$ cat config.mk
export PLATFORM = asap7
export DESIGN_NAME = seg_display_arbiter_flat
export DESIGN_NICKNAME = d
export VERILOG_FILES = /design/src/rtl/seg_pkg.sv /design/src/rtl/seg_display_arbiter_if.sv /design/src/rtl/seg_hex_decoder.sv /design/src/rtl/seg_display_arbiter.sv /design/src/flat_wrapper.sv
export SDC_FILE = /design/constraint.sdc
export NUM_CORES = 1
export LEC_CHECK = 0
export ABC_CLOCK_PERIOD_IN_PS = 950
export BUFFER_PORTS_ARGS = -buffer_cell BUFx2_ASAP7_75t_R
export CAP_MARGIN = 0
export CORE_MARGIN = 1
export CORE_UTILIZATION = 45
export CORNER = TC
export CTS_BUF_LIST = BUFx4_ASAP7_75t_R
export DETAILED_ROUTE_END_ITERATION = 10
export GPL_ROUTABILITY_DRIVEN = 0
export HOLD_SLACK_MARGIN = 10.0
export PLACE_DENSITY = 0.73
export SLEW_MARGIN = 40
export SYNTH_ARGS = -nofsm -noshare
export SYNTH_HDL_FRONTEND = slang
export SYNTH_SLANG_ARGS = --single-unit
$ cat constraint.sdc
# times in ps, capacitances in fF
create_clock -name clk -period 950 [get_ports clk]
set_clock_uncertainty 15 [all_clocks]
set_input_delay 95 -clock clk [delete_from_list [all_inputs] [get_ports clk]]
set_output_delay 95 -clock clk [all_outputs]
set_load 1 [all_outputs]
$ cat src/rtl/seg_pkg.sv
// Shared constants and types for the multiplexed 7-segment display arbiter:
// hex-to-segment table, blank patterns and the ownership FSM states.
package seg_pkg;

  localparam logic [6:0] SEG_OFF = 7'h7F;
  localparam logic [3:0] AN_OFF  = 4'hF;

  // Active-low segments, bit 6 = a ... bit 0 = g
  localparam logic [6:0] HEX_SEG [16] = '{
    7'b0000001, 7'b1001111, 7'b0010010, 7'b0000110,
    7'b1001100, 7'b0100100, 7'b0100000, 7'b0001111,
    7'b0000000, 7'b0000100, 7'b0001000, 7'b1100000,
    7'b0110001, 7'b1000010, 7'b0110000, 7'b0111000
  };

  typedef enum logic [1:0] {
    IDLE = 2'd0,
    OWN  = 2'd1,
    GAP  = 2'd2
  } state_t;

endpackage

$ cat src/rtl/seg_display_arbiter_if.sv
// Requester-side bundle of the display arbiter plus the display pins and a
// debug view of the ownership FSM state.
interface seg_display_arbiter_if #(
    parameter int REQ_N = 4
);
    // Handshake: req[i] is a level request held for as long as requester i
    // wants the display; grant is its one-hot acknowledge, changing only in
    // the cycle after a frame boundary. While granted (and during the hold
    // window even after req drops) the owner's digits_in/blank_in are shown
    // live, one cycle after they are presented.
    logic [REQ_N-1:0]    req;
    logic [16*REQ_N-1:0] digits_in;
    logic [4*REQ_N-1:0]  blank_in;
    logic [REQ_N-1:0]    grant;
    logic [2:0]          owner;
    logic                busy;
    logic [3:0]          an_n;
    logic [6:0]          seg_n;
    logic                dp_n;
    logic [1:0]          state;

    modport master (
        output req, digits_in, blank_in,
        input  grant, owner, busy, an_n, seg_n, dp_n, state
    );

    modport slave (
        input  req, digits_in, blank_in,
        output grant, owner, busy, an_n, seg_n, dp_n, state
    );

endinterface

$ cat src/rtl/seg_hex_decoder.sv
// Combinational hex nibble to active-low 7-segment pattern.
module seg_hex_decoder
    import seg_pkg::*;
(
    input  logic [3:0] nibble,
    output logic [6:0] seg_n
);

    assign seg_n = HEX_SEG[nibble];

endmodule

$ cat src/rtl/seg_display_arbiter.sv
// Round-robin owner of the shared 4-digit multiplexed display with minimum
// hold and a blank frame between owners. Optional SEG_DIM_EN adds bright[1:0].
module seg_display_arbiter
    import seg_pkg::*;
#(
    parameter int REQ_N       = 4,
    parameter int SCAN_DIV    = 65536,
    parameter int HOLD_FRAMES = 16
) (
    input logic clk,
    input logic rst,
`ifdef SEG_DIM_EN
    input logic [1:0] bright,
`endif
    seg_display_arbiter_if.slave bus
);

    localparam int OW = $clog2(REQ_N);
    localparam int SW = $clog2(SCAN_DIV);
    localparam int HW = $clog2(HOLD_FRAMES + 1);

    logic [SW-1:0] scan_cnt;
    logic [1:0]    dig_idx;
    logic          slot_tick;
    logic          frame_tick;

    state_t        state_q, state_d;
    logic [OW-1:0] owner_q, owner_d;
    logic [OW-1:0] last_q, last_d;
    logic [HW-1:0] hold_q, hold_d;

    logic          rr_found;
    logic [OW-1:0] rr_pick;
    logic [OW-1:0] cand;
    logic          req_others;

    logic [3:0]    nib [REQ_N][4];
    logic          blk [REQ_N][4];
    logic [3:0]    nib_sel;
    logic          blank_sel;
    logic          duty_on;
    logic [6:0]    seg_dec;
    logic [3:0]    an_d, an_q;
    logic [6:0]    seg_d, seg_q;

    assign slot_tick  = (scan_cnt == SW'(SCAN_DIV - 1));
    assign frame_tick = slot_tick && (dig_idx == 2'd3);

    always_ff @(posedge clk) begin
        if (rst) begin
            scan_cnt <= '0;
            dig_idx  <= 2'd0;
        end else begin
            scan_cnt <= slot_tick ? '0 : scan_cnt + SW'(1);
            if (slot_tick)
                dig_idx <= dig_idx + 2'd1;
        end
    end

    // Search starts one past the previous owner so every requester gets a turn.
    always_comb begin
        rr_found = 1'b0;
        rr_pick  = last_q;
        cand     = '0;
        for (int i = 1; i <= REQ_N; i++) begin
            cand = OW'((int'(last_q) + i) % REQ_N);
            if (!rr_found && bus.req[cand]) begin
                rr_found = 1'b1;
                rr_pick  = cand;
            end
        end
    end

    assign req_others = |(bus.req & ~(REQ_N'(1) << owner_q));

    always_comb begin
        state_d = state_q;
        owner_d = owner_q;
        last_d  = last_q;
        hold_d  = hold_q;
        if (frame_tick) begin
            case (state_q)
                IDLE, GAP: begin
                    if (rr_found) begin
                        state_d = OWN;
                        owner_d = rr_pick;
                        last_d  = rr_pick;
                        hold_d  = HW'(HOLD_FRAMES - 1);
                    end else begin
                        state_d = IDLE;
                    end
                end
                OWN: begin
                    // No preemption: an owner past its hold leaves only by dropping req.
                    if (hold_q != '0)
                        hold_d = hold_q - HW'(1);
                    else if (!bus.req[owner_q])
                        state_d = req_others ? GAP : IDLE;
                end
                default: state_d = IDLE;
            endcase
        end
    end

    always_ff @(posedge clk) begin
        if (rst) begin
            state_q <= IDLE;
            owner_q <= '0;
            last_q  <= OW'(REQ_N - 1);
            hold_q  <= '0;
        end else begin
            state_q <= state_d;
            owner_q <= owner_d;
            last_q  <= last_d;
            hold_q  <= hold_d;
        end
    end

    always_comb begin
        for (int r = 0; r < REQ_N; r++) begin
            for (int d = 0; d < 4; d++) begin
                nib[r][d] = bus.digits_in[16*r + 4*d +: 4];
                blk[r][d] = bus.blank_in[4*r + d];
            end
        end
    end

    assign nib_sel   = nib[owner_q][dig_idx];
    assign blank_sel = blk[owner_q][dig_idx];

    seg_hex_decoder u_dec (
        .nibble (nib_sel),
        .seg_n  (seg_dec)
    );

`ifdef SEG_DIM_EN
    assign duty_on = int'(scan_cnt) < (((int'(bright) + 1) * SCAN_DIV) / 4);
`else
    assign duty_on = 1'b1;
`endif

    always_comb begin
        an_d  = AN_OFF;
        seg_d = SEG_OFF;
        if (state_q == OWN) begin
            seg_d = seg_dec;
            if (!blank_sel && duty_on)
                an_d = ~(4'b0001 << dig_idx);
        end
    end

    always_ff @(posedge clk) begin
        if (rst) begin
            an_q  <= AN_OFF;
            seg_q <= SEG_OFF;
        end else begin
            an_q  <= an_d;
            seg_q <= seg_d;
        end
    end

    assign bus.grant = (state_q == OWN) ? (REQ_N'(1) << owner_q) : '0;
    assign bus.owner = 3'(owner_q);
    assign bus.busy  = (state_q == OWN);
    assign bus.an_n  = an_q;
    assign bus.seg_n = seg_q;
    assign bus.dp_n  = 1'b1;
    assign bus.state = state_q;

endmodule

$ cat src/flat_wrapper.sv
// flat-port wrapper written by rule: the top's interface ports become plain ports
module seg_display_arbiter_flat import seg_pkg::*;
#(
    parameter int REQ_N       = 4,
    parameter int SCAN_DIV    = 65536,
    parameter int HOLD_FRAMES = 16
)
  (clk, rst, bus_req, bus_digits_in, bus_blank_in, bus_grant, bus_owner, bus_busy, bus_an_n, bus_seg_n, bus_dp_n, bus_state);
  seg_display_arbiter_if #(.REQ_N(REQ_N)) bus_i ();
  input logic clk;
  input logic rst;
  input wire logic [$bits(bus_i.req)-1:0] bus_req;
  input wire logic [$bits(bus_i.digits_in)-1:0] bus_digits_in;
  input wire logic [$bits(bus_i.blank_in)-1:0] bus_blank_in;
  output wire logic [$bits(bus_i.grant)-1:0] bus_grant;
  output wire logic [$bits(bus_i.owner)-1:0] bus_owner;
  output wire logic [$bits(bus_i.busy)-1:0] bus_busy;
  output wire logic [$bits(bus_i.an_n)-1:0] bus_an_n;
  output wire logic [$bits(bus_i.seg_n)-1:0] bus_seg_n;
  output wire logic [$bits(bus_i.dp_n)-1:0] bus_dp_n;
  output wire logic [$bits(bus_i.state)-1:0] bus_state;
  assign bus_i.req = bus_req;
  assign bus_i.digits_in = bus_digits_in;
  assign bus_i.blank_in = bus_blank_in;
  assign bus_grant = bus_i.grant;
  assign bus_owner = bus_i.owner;
  assign bus_busy = bus_i.busy;
  assign bus_an_n = bus_i.an_n;
  assign bus_seg_n = bus_i.seg_n;
  assign bus_dp_n = bus_i.dp_n;
  assign bus_state = bus_i.state;
  seg_display_arbiter #(.REQ_N(REQ_N), .SCAN_DIV(SCAN_DIV), .HOLD_FRAMES(HOLD_FRAMES)) u_core (.clk(clk), .rst(rst), .bus(bus_i));
endmodule
==> results.py <==
metrics = {
    "status": {
        "status": "finished, final reports clean",
    },
    "critical_path": {
        "critPathTopFamily": "compound AO/OA/AOI/OAI gates",
        "rr_worst_depth": 7,
        "critPathLaunch": "u_core.owner_q[0]",
        "rrSetupSlack_ps": 440,
        "worstSetupPathDepth": 7,
        "endpoint_kind": "flip-flop",
        "start_kind": "flip-flop",
        "r2r-start": "u_core.owner_q[0]",
        "critPathBufInv": 1,
        "path_class": "reg2reg",
        "reg2reg_to": "u_core.bus.seg_n[5]",
        "endpoint": "u_core.bus.seg_n[5]",
        "slowest_stage": "DFFHQNx1",
        "path_max_fanout": 26,
        "path_cells": "INVx1 -> OA211x2 -> OA33x2 -> NAND2x1 -> AND2x2 -> AO21x1 -> AO221x1",
        "crit_path_max_incr_delay_ps": 119,
        "crit_required_ps": 980,
        "crit_arrival_ps": 540,
    },
    "place": {
        "port_buffers": 105,
        "place_ws_ps": 431.1,
        "dp_cells": 534,
        "hpwl_um": 750.3,
    },
    "power_and_ir_drop": {
        "p_per_area_mw_per_mm2": 1829,
        "p_total_mw": 0.09527,
        "ir_drop_v": 0.0008225,
        "power.leakage_nw": 47.66,
    },
    "clocking": {
        "clock_path_buffers": 2,
        "cts_setup_buffers": 0,
        "clkTransAtPathRegs_ps": 26,
        "cts_tree": "built",
        "cts_hold_buf": 0,
        "clock_latency_ps": 57,
        "cts.sinks": 40,
        "cts-root-buf": "BUFx4",
        "cts_buffers": 5,
        "clock_tree.htree_level_count": 2,
        "cts_resized": 0,
    },
    "timing": {
        "hold_viol": 0,
        "worstMarginPinSlew_ps": 174.8,
        "relSlewSlack_pct": 45.37,
        "period_needed_ps": 510.1,
        "drv_slew": 0,
        "finalCritPeriodShare_pct": 53.69,
        "finalSetupTns_ps": 0,
        "finalWorstSetupSlack_ps": 439.9,
        "setup_viol": 0,
        "rsz0062_at_grt": "no",
        "fmax_mhz": 1961,
    },
    "yosys": {
        "synth_top_area_cell": "DFFHQNx1",
        "synth_area_per_cell_um2": 0.1118,
        "yosys_warnings": 1,
        "ys_seq_elements": 40,
        "synth_area_leaders": "DFFHQNx1, OA211x2, NAND2x1",
        "syn_inst": 383,
        "synth_top_area_share_pct": 27.24,
        "syn-cell-area_um2": 42.82,
        "synth-seq-area-share_pct": 27.24,
        "synth_cell_types": 28,
        "synth_fp_nets": 469,
    },
    "die": {
        "start_util_pct": 46.62,
        "die_x_um": 11.75,
        "placementRows": 35,
        "die_h_um": 11.75,
        "ios": 108,
        "die-area_um2": 138.2,
        "coreArea_um2": 91.85,
    },
    "final_layout": {
        "areaGrowthSynthToFinish_pct": 21.66,
        "diodes": 0,
        "mostFrequentLayoutCell": "BUFx2",
        "drive_gt1_share_pct": 45.15,
        "nets": 559,
        "finalNonFillerCells": 544,
        "layout_common_cells": "BUFx2, INVx1, NAND2x1, DFFHQNx1, OA211x2",
    },
    "global_route": {
        "grt_max_degree": 71,
        "grt_use_total_pct": 8.193,
        "grt_first_pass_wirelength_um": 1498,
        "grt_pass1_vias": 3498,
        "gr-total-overflow": 0,
    },
    "route": {
        "viasPerCell": 6.656,
        "first_pass_iters": 4,
        "drc_errors": 0,
        "wl_per_cell_um": 1.733,
        "antenna_left": 0,
        "drt_iter0_drc": 97,
        "postRouteWirelength_um": 943,
        "vias": 3621,
    },
    "job": {
        "drv_cap": 0,
    },
    "worst_hold_path": {
        "hold_class": "reg2reg",
    },
}
layout make-up:
class	count	area [µm²]
Clock buffer	5	0.5103
Clock inverter	3	0.2187
Fill cell	491	39.76
Inverter	52	2.274
Multi-Input combinational cell	265	27.03
Sequential cell	40	11.69
Tap cell	70	2.041
Tie cell	2	0.08748
Timing Repair Buffer	107	8.238
report_power, final:
part,switching [mW],internal [mW]
clock,0.0174,0.0108
combinational,0.00691,0.00991
sequential,0.000398,0.0498
sequential cells by signal, indices dropped and copies added, names as in the netlist:
name / cells
u_core.scan_cnt: 16
u_core.bus.seg_n: 7
u_core.hold_q: 5
u_core.bus.an_n: 4
u_core.bus.state: 2
u_core.dig_idx: 2
u_core.last_q: 2
u_core.owner_q: 2
cells in the mapped netlist (all sizes together):
cell and instances:
XNOR2 1, INV 52, AO221 5, AO21 25, DFFHQN 40, AND3 21
TIEHI 1, AOI211 9, AOI21 4, OR4 11, OAI21 13, OA21 10
NAND2 47, AND2 27, BUF 24, XOR2 3, OR2 18, AOI221 2
NOR2 6, AO32 2, OR5 2, AND4 4, TIELO 1, OR3 15
AO22 1, OA211 36, OA33 3
per-layer routing:
layer | vias to the layer above | wire [µm] | track usage, %
M6 | 2 | 0 | 0
M3 | 222 | 416 | 15.55
M5 | 2 | 75 | 3.540
M1 | 1503 | - | -
M4 | 62 | 109 | 4.502
M7 | - | 0 | 0
M2 | 1830 | 340 | 16.75
cell families (layout without fill, tap and decap cells):
kind of cell / count (synthesis) / in the layout / synth area share (%)
AO/OA/AOI/OAI: 110 / 110 / 30.13
XOR/XNOR: 4 / 4 / 1.498
buffers and inverters: 76 / 167 / 9.431
flip-flops: 40 / 40 / 27.24
other: 2 / 2 / 0.2043
AND/OR/NAND/NOR: 151 / 151 / 31.49
worst min-delay path by stage:
stage | cells after the start | from | slack, ps | to
floorplan | 1 | u_core.hold_q[4] | 40 | u_core.hold_q[4]
global placement | 1 | u_core.hold_q[4] | 42 | u_core.hold_q[4]
detailed placement | 1 | u_core.hold_q[4] | 43 | u_core.hold_q[4]
CTS | 2 | rst | 42 | u_core.hold_q[3]
global route | 2 | rst | 42 | u_core.hold_q[3]
finish | 1 | u_core.hold_q[4] | 43 | u_core.hold_q[4]
through the flow:
stage | area, µm² | utilization, % | hold slack, ps
final | 52.09 | 56.71 | 42.54
after global routing | 52.09 | 56.71 | 41.60
after CTS | 51.51 | 56.08 | 42.20
after detailed placement | 50.78 | 55.29 | 42.54
after global placement | 50.77 | 55.27 | 41.69
after floorplan | 42.82 | - | 39.99
worst reg2reg max path, stage by stage, from the launching register on:
cell	delay, ps
DFFHQNx1	119
INVx1	109
OA211x2	85
OA33x2	46
NAND2x1	43
AND2x2	37
AO21x1	19
AO221x1	25
(Power assumes the default switching activity.)
